## src/rtl/traffic_signal_controller_ped_if.sv

```systemverilog
// Signal bundle between the intersection controller and its environment:
// sensor/button/delay inputs toward the controller, signal heads back out.
interface traffic_signal_controller_ped_if #(
    parameter int DW = 4
);
    logic          x;
    logic          ped_req;
    logic [DW-1:0] y2rdelay;
    logic [DW-1:0] r2gdelay;
    logic [DW-1:0] maxgreen;
    logic [DW-1:0] walkdelay;
    logic [1:0]    hwy;
    logic [1:0]    cntry;
    logic          walk;
    logic [2:0]    state;

    modport master (
        output x, ped_req, y2rdelay, r2gdelay, maxgreen, walkdelay,
        input  hwy, cntry, walk, state
    );

    modport slave (
        input  x, ped_req, y2rdelay, r2gdelay, maxgreen, walkdelay,
        output hwy, cntry, walk, state
    );
endinterface

```

## src/rtl/traffic_signal_controller_ped.sv

```systemverilog
// Highway/country-road signal controller with max-green timeout, minimum
// highway hold and a latched pedestrian request served in an all-red walk phase.
module traffic_signal_controller_ped #(
    parameter int DW            = 4,
    parameter int HWY_MIN_GREEN = 4
) (
    input logic                         clock,
    input logic                         clear,
    traffic_signal_controller_ped_if.slave bus
);

    typedef enum logic [2:0] {
        S0 = 3'd0,
        S1 = 3'd1,
        S2 = 3'd2,
        S3 = 3'd3,
        S4 = 3'd4,
        S5 = 3'd5,
        S6 = 3'd6
    } state_t;

    localparam logic [1:0]    RED     = 2'd0;
    localparam logic [1:0]    YELLOW  = 2'd1;
    localparam logic [1:0]    GREEN   = 2'd2;
    localparam logic [DW-1:0] ONE     = {{(DW-1){1'b0}}, 1'b1};
    localparam logic [DW-1:0] CNT_MAX = {DW{1'b1}};
    localparam logic [DW-1:0] HOLD    = DW'(HWY_MIN_GREEN - 1);

    state_t        state_r;
    state_t        state_next_s;
    logic [DW-1:0] cnt_r;
    logic [DW-1:0] cnt_next_s;
    logic          ped_pend_r;
    logic          ped_pend_next_s;
    logic [1:0]    hwy_r;
    logic [1:0]    cntry_r;
    logic          walk_r;

    // A zero delay still holds its state for one cycle, so compare against eff(D)-1.
    function automatic logic [DW-1:0] eff_m1(input logic [DW-1:0] d);
        if (d == {DW{1'b0}}) begin
            eff_m1 = {DW{1'b0}};
        end else begin
            eff_m1 = d - ONE;
        end
    endfunction

    function automatic logic [1:0] hwy_of(input state_t s);
        case (s)
            S0:      hwy_of = GREEN;
            S1:      hwy_of = YELLOW;
            default: hwy_of = RED;
        endcase
    endfunction

    function automatic logic [1:0] cntry_of(input state_t s);
        case (s)
            S3:      cntry_of = GREEN;
            S4:      cntry_of = YELLOW;
            default: cntry_of = RED;
        endcase
    endfunction

    function automatic logic walk_of(input state_t s);
        case (s)
            S6:      walk_of = 1'b1;
            default: walk_of = 1'b0;
        endcase
    endfunction

    // Next-state selection from live delay inputs and the dwell count
    always_comb begin
        state_next_s = S0;
        case (state_r)
            S0: begin
                if ((cnt_r >= HOLD) && (bus.x || ped_pend_r)) state_next_s = S1;
                else                                          state_next_s = S0;
            end
            S1: begin
                if (cnt_r >= eff_m1(bus.y2rdelay)) state_next_s = S2;
                else                               state_next_s = S1;
            end
            S2: begin
                if (cnt_r >= eff_m1(bus.r2gdelay)) begin
                    if (bus.x)           state_next_s = S3;
                    else if (ped_pend_r) state_next_s = S6;
                    else                 state_next_s = S0;
                end else begin
                    state_next_s = S2;
                end
            end
            S3: begin
                if (!bus.x || (cnt_r >= eff_m1(bus.maxgreen))) state_next_s = S4;
                else                                           state_next_s = S3;
            end
            S4: begin
                if (cnt_r >= eff_m1(bus.y2rdelay)) state_next_s = S5;
                else                               state_next_s = S4;
            end
            S5: begin
                if (cnt_r >= eff_m1(bus.r2gdelay)) begin
                    if (ped_pend_r) state_next_s = S6;
                    else            state_next_s = S0;
                end else begin
                    state_next_s = S5;
                end
            end
            S6: begin
                if (cnt_r >= eff_m1(bus.walkdelay)) state_next_s = S0;
                else                                state_next_s = S6;
            end
            default: state_next_s = S0;
        endcase
    end

    // Pedestrian latch: entering the walk phase wins over a simultaneous press
    always_comb begin
        ped_pend_next_s = ped_pend_r;
        if (state_next_s == S6) begin
            ped_pend_next_s = 1'b0;
        end else if (bus.ped_req && (state_r != S6)) begin
            ped_pend_next_s = 1'b1;
        end else begin
            ped_pend_next_s = ped_pend_r;
        end
    end

    // Dwell counter restarts on each state change and saturates otherwise
    always_comb begin
        cnt_next_s = cnt_r;
        if (state_next_s != state_r) begin
            cnt_next_s = {DW{1'b0}};
        end else if (cnt_r != CNT_MAX) begin
            cnt_next_s = cnt_r + ONE;
        end else begin
            cnt_next_s = cnt_r;
        end
    end

    // State, counter, latch and head registers; heads decode the next state
    // so they switch on the same edge as the state register.
    always_ff @(posedge clock) begin
        if (clear) begin
            state_r    <= S0;
            cnt_r      <= {DW{1'b0}};
            ped_pend_r <= 1'b0;
            hwy_r      <= GREEN;
            cntry_r    <= RED;
            walk_r     <= 1'b0;
        end else begin
            state_r    <= state_next_s;
            cnt_r      <= cnt_next_s;
            ped_pend_r <= ped_pend_next_s;
            hwy_r      <= hwy_of(state_next_s);
            cntry_r    <= cntry_of(state_next_s);
            walk_r     <= walk_of(state_next_s);
        end
    end

    assign bus.hwy   = hwy_r;
    assign bus.cntry = cntry_r;
    assign bus.walk  = walk_r;
    assign bus.state = state_r;

endmodule
```

## src/flat_wrapper.sv

```systemverilog
// flat-port wrapper written by rule: the top's interface ports become plain ports
module traffic_signal_controller_ped_flat 
#(
    parameter int DW            = 4,
    parameter int HWY_MIN_GREEN = 4
)
  (clock, clear, bus_x, bus_ped_req, bus_y2rdelay, bus_r2gdelay, bus_maxgreen, bus_walkdelay, bus_hwy, bus_cntry, bus_walk, bus_state);
  traffic_signal_controller_ped_if #(.DW(DW)) bus_i ();
  input logic clock;
  input logic clear;
  input wire logic [$bits(bus_i.x)-1:0] bus_x;
  input wire logic [$bits(bus_i.ped_req)-1:0] bus_ped_req;
  input wire logic [$bits(bus_i.y2rdelay)-1:0] bus_y2rdelay;
  input wire logic [$bits(bus_i.r2gdelay)-1:0] bus_r2gdelay;
  input wire logic [$bits(bus_i.maxgreen)-1:0] bus_maxgreen;
  input wire logic [$bits(bus_i.walkdelay)-1:0] bus_walkdelay;
  output wire logic [$bits(bus_i.hwy)-1:0] bus_hwy;
  output wire logic [$bits(bus_i.cntry)-1:0] bus_cntry;
  output wire logic [$bits(bus_i.walk)-1:0] bus_walk;
  output wire logic [$bits(bus_i.state)-1:0] bus_state;
  assign bus_i.x = bus_x;
  assign bus_i.ped_req = bus_ped_req;
  assign bus_i.y2rdelay = bus_y2rdelay;
  assign bus_i.r2gdelay = bus_r2gdelay;
  assign bus_i.maxgreen = bus_maxgreen;
  assign bus_i.walkdelay = bus_walkdelay;
  assign bus_hwy = bus_i.hwy;
  assign bus_cntry = bus_i.cntry;
  assign bus_walk = bus_i.walk;
  assign bus_state = bus_i.state;
  traffic_signal_controller_ped #(.DW(DW), .HWY_MIN_GREEN(HWY_MIN_GREEN)) u_core (.clock(clock), .clear(clear), .bus(bus_i));
endmodule
```

## config.mk

```make
export PLATFORM = asap7
export DESIGN_NAME = traffic_signal_controller_ped_flat
export DESIGN_NICKNAME = d
export VERILOG_FILES = /design/src/rtl/traffic_signal_controller_ped_if.sv /design/src/rtl/traffic_signal_controller_ped.sv /design/src/flat_wrapper.sv
export SDC_FILE = /design/constraint.sdc
export NUM_CORES = 1
export LEC_CHECK = 0
export BUFFER_PORTS_ARGS = -buffer_cell BUFx4_ASAP7_75t_R
export CAP_MARGIN = 25
export CELL_PAD_IN_SITES_DETAIL_PLACEMENT = 1
export CELL_PAD_IN_SITES_GLOBAL_PLACEMENT = 2
export CORE_MARGIN = 2.5
export CORE_UTILIZATION = 34
export CORNER = BC
export DETAILED_ROUTE_END_ITERATION = 8
export PLACE_DENSITY_LB_ADDON = 0.12
export SYNTH_ARGS = -nofsm -noshare
export SYNTH_HDL_FRONTEND = slang
export SYNTH_SLANG_ARGS = --single-unit
```

## constraint.sdc

```tcl
# times in ps, capacitances in fF
create_clock -name clock -period 267 [get_ports clock]
set_input_delay 13.35 -clock clock [delete_from_list [all_inputs] [get_ports clock]]
set_output_delay 13.35 -clock clock [all_outputs]
set_load 1 [all_outputs]
```

### Yosys cells after proc, flatten, opt, wreduce, memory -nomap -nowiden

Index checks and enable logic that the tools add are counted.

* flip-flop bits (word level): 13
* input port bits: 20
* output and inout port bits: 8
* logic and storage cells: 67

* $add $sub $neg: 5
* $lt $le $gt $ge: 7
* equality and inequality tests: 13
* mux-type cells: 23
* reductions and logical operators: 13

Operators by type and width (count)
* $mux W4: 10
* $ge A4 B4 Y1: 6
* $pmux W3 S7: 1
* $mux W3: 6
* $logic_not A4 Y1: 4
* $sub A4 B1 Y4 const B: 4
* $eq A3 B3 Y1 const B: 5
* $eq A3 B2 Y1 const B: 3
* $pmux W2 S2: 2
* $eq A3 B1 Y1 const B: 2
* $logic_not A3 Y1: 2
* $add A4 B1 Y4 const B: 1
* $ge A4 B2 Y1 const B: 1
* $ne A4 B4 Y1 const B: 1
* $reduce_or A2 Y1: 2
* $mux W1: 3
* $ne A3 B3 Y1: 1
* $ne A3 B3 Y1 const B: 1
* $logic_and A1 B1 Y1: 2
* $logic_or A1 B1 Y1: 2
* $mux W2: 1
* $logic_not A1 Y1: 1

### Depth between registers and ports, before layout

Gate-level depths: netlist (run 1).

* word-level depth: 9
* mapped depth: 10
* depth with buffers taken out: 8

### Worst setup path before layout (run 1)

OpenSTA, ideal clock, no wires.

* kind: register to register
* start point: reg u_core.cnt_r[0]
* end point: reg u_core.cnt_r[0]
* arrival: 239.7 ps
* required time: 251.6 ps
* setup slack: 11.9 ps
* cell stages (with the launch flop): 10
* clock period less this slack: 255.1 ps
* path through: DFFHQNx1 BUFx6f OR3x2 OR4x1 AO21x1 OA211x2 AOI211x1 AND3x4 XNOR2x1 AND5x2

* word-level cells in the longest chain between the ends: 6
* elaborated cells on any way between the ends: 21
* classes of those cells: add/sub (1); order compare (7); eq/ne (2); mux (8); reduce/logical (3)

Ends and longest elaborated chain
* from (decl): RTL line traffic_signal_controller_ped.sv:31 `logic [DW-1:0] cnt_r;`
* from (signal assigned): RTL line traffic_signal_controller_ped.sv:145 `cnt_r <= {DW{1'b0}};`
* from (signal assigned): RTL line traffic_signal_controller_ped.sv:152 `cnt_r <= cnt_next_s;`
* $ge A4 B4 Y1 / $ge A4 B2 Y1 (equally long branches): RTL line traffic_signal_controller_ped.sv:93, traffic_signal_controller_ped.sv:76
* $logic_or A1 B1 Y1 / $logic_and A1 B1 Y1 (equally long branches): RTL line traffic_signal_controller_ped.sv:93, traffic_signal_controller_ped.sv:76
* $mux W3 / $mux W1 (equally long branches): RTL line traffic_signal_controller_ped.sv:93, traffic_signal_controller_ped.sv:76
* $pmux W3 S7: RTL line traffic_signal_controller_ped.sv:74 `case (state_r)`
* $ne A3 B3 Y1: RTL line traffic_signal_controller_ped.sv:131 `if (state_next_s != state_r) begin`
* $reduce_or A2 Y1 (no line)

Several ways; a longest one is shown, not always the timed one.
A chain may end at the register's enable or synchronous reset.

### Worst setup path after layout (run 1)

Same ends and word-level chain as after synthesis.

==> results of run 1 <==
[path summary, 6_finish.rpt]
path                                   startpoint                end  slack, ps  cells after the start
worst max-delay path              u_core.cnt_r[0]    u_core.cnt_r[0]          7                      9
worst min-delay path                        clear    u_core.bus.walk          9                      3
worst min register to register  u_core.ped_pend_r  u_core.ped_pend_r         63                      3
worst max register to register    u_core.cnt_r[0]    u_core.cnt_r[0]          7                      9
[power by group through the flow]
stage	Sequential (mW)	Combinational, mW	Clock [mW]
after detailed placement	0.109	0.175	0
after global placement	0.109	0.172	0
after floorplan	0.104	0.152	0
after CTS	0.106	0.175	0.0447
after global routing	0.106	0.190	0.0472
final	0.105	0.182	0.0439
[cell usage after synthesis (2+ instances only)]
master,instances
DFFHQNx1,13
INVx1,13
OA21x2,11
AO21x1,9
AND2x2,8
AND3x1,8
BUFx6f,7
OR3x1,7
NOR2x1,6
OR4x2,5
AND4x2,4
AOI21x1,4
OA211x2,4
OR4x1,4
AND4x1,3
AO32x1,3
OR3x2,3
AO221x1,2
AOI211x1,2
BUFx3,2
INVx2,2
NAND2x1,2
XNOR2x1,2
[final cells by class]
| type | instances | area, um2 |
|---|---|---|
| Fill cell | 310 | 23.7 |
| Sequential cell | 13 | 3.81 |
| Multi-Input combinational cell | 95 | 10.4 |
| Clock buffer | 4 | 0.292 |
| Inverter | 15 | 0.685 |
| Tap cell | 48 | 1.40 |
| Timing Repair Buffer | 38 | 3.82 |
[worst max-delay path, cell delays in order, from the launching register on]
cell and delay, ps:
DFFHQNx1 47, BUFx6f 20, OR4x1 25, AND4x1 12
AO221x1 31, AND3x1 17, OA21x2 16, OR4x2 37
XNOR2x1 18, AND5x2 29
[layer usage]
metal	track usage, %	part of all wire (%)	vias to the layer above
M6	0	0	0
M4	1.50	7.6	20
M2	7.82	40	740
M1	-	-	545
M3	6.88	45	57
M7	0	0	-
M5	2.19	7.9	0
[state kept, by name, summed over array words and instances, names as in the netlist]
register           flops
u_core.bus.hwy         2
u_core.bus.walk        1
u_core.bus.cntry       2
u_core.ped_pend_r      1
u_core.bus.state       3
u_core.cnt_r           4
[stage by stage]
stage               hold WS [ps]  area, um2  TNS [ps]  util [%]  total power [mW]
global route                7.64       20.4         0      46.3             0.343
finish                      8.56       20.4         0      46.3             0.331
global placement            32.1       19.8         0      44.8             0.281
CTS                         7.88       20.1         0      45.6             0.326
detailed placement          32.3       19.8    -0.424      44.8             0.284
floorplan                   26.3       16.1         0         -             0.255
[logic make-up (layout without fill, tap and decap cells)]
family / after synthesis / in the layout
AOI/OAI and AO/OA: 36 / 36
and+or+nand+nor: 56 / 56
buffers and inverters: 24 / 57
xor gates and xnor gates: 3 / 3
DFF: 13 / 13
[what timing repair did]
item	in CTS	in global routing
hold buffers	1	0
endpoints found under the setup margin	0	4
setup buffers	0	3
resized for setup	0	1
hold endpoints to repair	2	0
==> run metrics, run 1 <==
H-tree depth 1; fraction of layout cells with a size suffix above 1 52.1%; die extent in y 11.9 um; P_int 0.216 mW; post-synthesis adder-cell area fraction 0%; M3 wire length 193 um; post-synthesis xor/xnor area fraction 3.18%; Hold Path Class input port to flop; die area 141 um2; DRC violations left 0; Pins Over Slew Limit 0; #FFs+latches synth 13; Detail Placement HPWL 355 um; Clk network pwr share 13.3%; Final WS setup 6.78 ps; core area 44.1 um2; share of flip-flops with an asynchronous set or reset 0%; RSZ-0062 raised after global routing no; Final GP Congestion 0.526; cell accounting for the most synthesized area DFFHQNx1; Post-Syn Area 16.1 um2; main flop type after synthesis DFFHQNx1; first-pass GRT wire length 661 um; Layout area overhead 27.0%; top-area cell type share of the netlist area 23.6%; total global-route track usage 3.76%; number of diodes 0; port bufs 27; Clock Skew 1.95 ps; Fmax achieved 3840 MHz; Clock Sinks 13; Max-slew headroom 81.8%; crit path DAT 285 ps; Leak 14.3 nW; Sw Share 34.8%; M4 wire length 33 um; row count 24; Die W 11.9 um; syn avg cell area 0.122 um2; post-synth cell types 31; Mapped Nets 152; nets@finish 186; largest family of logic cells by synthesized area simple AND/OR/NAND/NOR gates; WS Path Type flop to flop; largest net degree at the start of global routing 11; Non-Filler Instances 213; CTS Buf Count 3; pre-CTS setup slack -0.424 ps; Critical Path Sink Type flop; PD cells 16,200 mW/mm2; setup violators final 0; Critical Path RT 292 ps; vias in the first global route 1,342; commonest non-fill, non-tap cell in the layout BUFx4; Psw 0.115 mW; Final min period 260 ps; DRT M2 WL 171 um; vias 1,362; Compound-Gate Fraction of Synth Area 25.2%; clock latency on the worst-skew pair 31 ps; most frequent cells in the layout 27 x BUFx4, 13 x INVx1, 12 x DFFHQNx1; drt wl/cell 2.03 um; worst-margin pin slew 58.3 ps; antenna-violating nets left 0; Starting DRT DRC Count 62; total grt overflow 0; Tcrit/Tclk final 97.5%; CTS max path bufs 2; cells after synthesis 132; leading post-synthesis cells by cell area DFFHQNx1 24%, OA21x2 7.0%, BUFx6f 6.4%; maximum vdd drop 2.54 mV; initial core utilization 36.4%; Sequential Power Share 31.8%; placed cells 205; status finished, final reports clean; DRT Wirelength 432 um; Critical Path Fanout Max 8; post-DR vias/cell 6.39; Worst Setup Start Kind flop; DR pass1 iterations 2; combinational share of power 55.0%; simple-gate share of the synthesized area 36.3%; io pins 28; Syn. warnings 1; CTS tree built; final-report hold violation count 0; clock root buffer BUFx2; Clock Pin Slew Worst Setup and Hold Paths 18 ps; max cap viols 0; sequential element share of the synthesized area 23.6%
Note: power is estimated with default switching activity, not from simulation.
==> run 2: changes to the inputs <==
Settings changed: CORE_UTILIZATION 34 to 31.
Clock period 267 ps to 210 ps, I/O delays scaled along.
==> run 2 against run 1 <==
Combinational power up 52%. First-iteration DRC count shrank 19%. Cell area is 13% higher. Largest power group unchanged. Non-clock buffer count rose by 26. Flip-flop and latch count did not move. Total power increased by 49%. Wire length grew 7.6%. Sequential power grew 24%. The flow now finishes with violations (setup timing). Core utilization up 1.6 points. Count of clock-buffer cells in the layout is the same. Via count up 9.3%. Die area grew 5.5%.
==> run metrics, run 2 (synthesis gave the netlist of run 1 again) <==
Sequential Power Share 26.4%; Clk network pwr share 17.3%; maximum vdd drop 3.33 mV; vias in the first global route 1,502; Psw 0.161 mW; crit path DAT 283 ps; Tcrit/Tclk final 123%; Layout area overhead 43.4%; final core area utilization 47.9%; FF-to-FF path depth 9; drt wl/cell 1.93 um; Starting DRT DRC Count 50; post-DR vias/cell 6.17; number of diodes 0; DRT Wirelength 465 um; core area 48.1 um2; Largest register FFs 4; total grt overflow 0; Detail Placement HPWL 399 um; total global-route track usage 3.73%; RSZ-0062 raised after global routing yes; die area 149 um2; Final GP Congestion 0.527; worst-margin pin slew 35.7 ps; Worst Setup Start Kind flop; Reg2Reg Setup Slack -49 ps; final-report hold violation count 0; fraction of layout cells with a size suffix above 1 59.2%; H-tree depth 1; clock latency on the worst-skew pair 32 ps; io pins 28; largest net degree at the start of global routing 12; Critical Path Sink Type flop; status complete, but fails checks; die extent in y 12.2 um; port bufs 27; first-pass GRT wire length 722 um; R2R Path End u_core.cnt_r[0]; Clock Pin Slew Worst Setup and Hold Paths 20 ps; CTS max path bufs 2; Pins Over Slew Limit 0; crit path to u_core.cnt_r[0]; pre-CTS setup slack -54.5 ps; Final WS setup -49.3 ps; Fin Hold WS 4.26 ps; initial core utilization 33.4%; Hold Path Class input port to flop; worst flop-to-flop path startpoint u_core.cnt_r[1]; CTS tree built; Power, Total 0.491 mW; Die W 12.2 um; CTS Buf Count 3; combinational share of power 56.3%; PD cells 21,300 mW/mm2; Clock Skew 2.53 ps; nets@finish 212; setup violators final 12; antenna-violating nets left 0; clock root buffer BUFx2; Sw Share 32.7%; violated checks setup timing; Most flops, register u_core.cnt_r; vias 1,488; Leak 17.8 nW; Clock Sinks 13; max cap viols 0; commonest non-fill, non-tap cell in the layout BUFx3; DR pass1 iterations 2; Max-slew headroom 88.9%; Critical Path Fanout Max 4; Critical Path Source u_core.cnt_r[1]; Final min period 259 ps; DRC violations left 0; row count 25; Critical Path RT 233 ps; most frequent cells in the layout 32 x BUFx3, 27 x BUFx4, 13 x INVx1, 13 x DFFHQNx1, 11 x OA21x2; Setup Total Neg Slack -408 ps; WS Path Type flop to flop; P_int 0.331 mW; Fmax achieved 3860 MHz
run 2: changes by cell type in the layout (fill, tap and decap cells not counted), sizes merged:
| cell | before | now |
|---|---|---|
| BUF | 42 | 68 |
run 2: power groups by stage:
stage / Clock [mW] / Combinational, mW / Sequential (mW)
after floorplan: 0 / 0.192 / 0.132
after global placement: 0 / 0.259 / 0.133
after detailed placement: 0 / 0.263 / 0.134
after CTS: 0.0857 / 0.277 / 0.130
after global routing: 0.0881 / 0.287 / 0.131
final: 0.0850 / 0.276 / 0.130
run 2: through the flow:
step	area, um2	std cells
2_1_floorplan	16.1	132
3_3_place_gp	21.9	231
3_5_place_dp	21.9	231
4_1_cts	22.9	240
5_1_grt	23.0	241
6_report	23.0	241
run 2: layout make-up:
class / instances / area, um2
Sequential cell: 13 / 3.79
Tap cell: 50 / 1.46
Timing Repair Buffer: 64 / 6.18
Multi-Input combinational cell: 95 / 10.5
Clock buffer: 4 / 0.452
Inverter: 15 / 0.685
Fill cell: 338 / 25.1
run 2: how the worst min path moves through the flow:
stage,endpoint,slack (ps),from,depth (start not counted)
6_report,u_core.bus.walk,4,clear,3
3_5_place_dp,u_core.bus.walk,29,clear,2
4_1_cts,u_core.bus.walk,4,clear,3
5_1_grt,u_core.bus.walk,5,clear,3
3_3_place_gp,u_core.bus.walk,29,clear,2
2_1_floorplan,u_core.bus.walk,23,clear,2
run 2: repair_timing:
action                                  in CTS  in global routing
endpoints found under the setup margin      11                 13
gates resized for setup                      5                  0
hold buffers                                 1                  0
setup buffers                                4                  1
hold endpoints to repair                     3                  0
pin swaps                                   12                  8
run 2: critical path, cell delays in order (launching register included):
cell      delay, ps
DFFHQNx1         47
BUFx3            21
BUFx3            14
OA211x2          27
OA21x2           18
OA21x2           18
AO32x1           25
OR4x2            36
XNOR2x1          18
AND5x2           26
run 2: metal layers:
layer | vias up | wire length, um | global-route usage (%)
M1 | 598 | - | -
M2 | 788 | 173 | 7.03
M3 | 79 | 235 | 8.17
M4 | 23 | 23 | 1.17
M5 | 0 | 33 | 1.55
M6 | 0 | 0 | 0
M7 | - | 0 | 0
==> run 3: changes to the inputs <==
Settings changed: CORE_ASPECT_RATIO set to 2, CORE_UTILIZATION 31 to 34, SETUP_SLACK_MARGIN set to 20.0.
Clock period 210 ps to 246 ps, I/O delays scaled along.
==> run 3 against run 2 <==
The run still ends with setup timing unresolved. Global-route usage hardly changed. Die area is 2.5% lower. Clock skew is 0.30 ps higher. Critical path type unchanged. Critical endpoint is now u_core.cnt_r[1]. Largest cell class unchanged.
==> run metrics, run 3 (synthesis gave the netlist of run 1 again) <==
Power, Total 0.383 mW; DRC violations left 0; CTS max path bufs 2; Final WS setup -16.0 ps; Pins Over Slew Limit 0; most frequent cells in the layout 27 x BUFx4, 17 x BUFx3, 13 x INVx1; Leak 16.4 nW; core area 45.4 um2; commonest non-fill, non-tap cell in the layout BUFx4; combinational share of power 57.4%; CTS tree built; RSZ-0062 raised after global routing yes; H-tree depth 1; P_int 0.249 mW; clock latency on the worst-skew pair 31 ps; Final GP Congestion 0.514; total grt overflow 0; Clock Sinks 13; Most flops, register u_core.cnt_r; status complete, but fails checks; Clock Pin Slew Worst Setup and Hold Paths 20 ps; Critical Path RT 269 ps; PD cells 17,100 mW/mm2; violated checks setup timing; Sw Share 35.0%; io pins 28; Hold Path Class input port to flop; WS Path Type flop to flop; die area 145 um2; fraction of layout cells with a size suffix above 1 57.1%; Clock Skew 2.83 ps; Final Cell Area 22.4 um2; final core area utilization 49.3%; vias 1,393; Sequential Power Share 29.7%; Starting DRT DRC Count 18; Die W 9.86 um; nets@finish 198; total global-route track usage 3.76%; Worst Setup Start Kind flop; final-report hold violation count 0; Placed Area 21.3 um2; DR pass1 iterations 3; Fmax achieved 3820 MHz; antenna-violating nets left 0; post-DR vias/cell 5.64; number of diodes 0; die extent in y 14.7 um; Critical Path Sink Type flop; worst-margin pin slew 58.8 ps; vias in the first global route 1,466; max cap viols 0; Clk network pwr share 12.9%; initial core utilization 35.4%; maximum vdd drop 4.57 mV; Psw 0.134 mW; Layout area overhead 39.3%; Tcrit/Tclk final 106%; Detail Placement HPWL 393 um; setup violators final 7; CTS Buf Count 3; largest net degree at the start of global routing 11; drt wl/cell 1.84 um; Critical Path Fanout Max 5; crit path DAT 285 ps; Final min period 262 ps; row count 35; clock root buffer BUFx2; pre-CTS setup slack -15.9 ps; Largest register FFs 4; Max-slew headroom 81.6%; first-pass GRT wire length 698 um; port bufs 27; DRT Wirelength 455 um
## run 3: final timing paths
check                                       start                  end  slack [ps]  depth (start not counted)
worst min-delay path                        clear  u_core.bus.state[2]           8                          3
worst max-delay path              u_core.cnt_r[0]      u_core.cnt_r[1]         -16                          9
worst min register to register  u_core.ped_pend_r    u_core.ped_pend_r          63                          3
worst max register to register    u_core.cnt_r[0]      u_core.cnt_r[1]         -16                          9
## run 3: repair_timing
item / in CTS / in global routing
endpoints found under the setup margin: 9 / 11
pin swaps: 13 / 5
gates resized for setup: 7 / 3
cloned: 1 / 0
setup buffers: 2 / 1
hold endpoints to repair: 2 / 0
hold buffers: 1 / 0
## run 3: critical path, cell delays in order (launching register included)
cell      delay [ps]
DFFHQNx1          48
BUFx6f            19
OR3x1             18
AO32x1            25
OA31x2            17
OA21x2            19
AO32x1            26
OR4x2             34
XNOR2x1           18
AND4x2            28
## run 3: through the flow
stage | std cells | TNS (ps) | hold WS [ps]
CTS | 246 | -73.2 | 8.36
detailed placement | 238 | -86.7 | 30.6
floorplan | 132 | -20.7 | 25.3
global placement | 238 | -75.1 | 30.4
finish | 247 | -83.0 | 8.19
global route | 247 | -118 | 8.03
## run 3: metal layers
| layer | routed length [um] | vias up | global-route usage [%] |
|---|---|---|---|
| M7 | 0 | - | 0 |
| M6 | 0 | 0 | 0 |
| M5 | 25 | 0 | 1.67 |
| M4 | 29 | 13 | 1.54 |
| M3 | 257 | 67 | 9.08 |
| M2 | 141 | 743 | 5.73 |
| M1 | - | 570 | - |
## run 3: cell type report
class                   instances  area, um2
multi-input cells              95       10.6
well taps                      70       2.04
flip-flops and latches         13       3.81
fillers                       337       23.0
repair buffers                 50       4.97
inverters                      15      0.685
clock buffers                   4      0.292
## run 3: power groups by stage
stage,sequential (mW),clock [mW],combinational (mW)
floorplan,0.112,0,0.164
finish,0.114,0.0495,0.220
global route,0.115,0.0518,0.228
detailed placement,0.116,0,0.208
global placement,0.116,0,0.205
CTS,0.114,0.0496,0.221
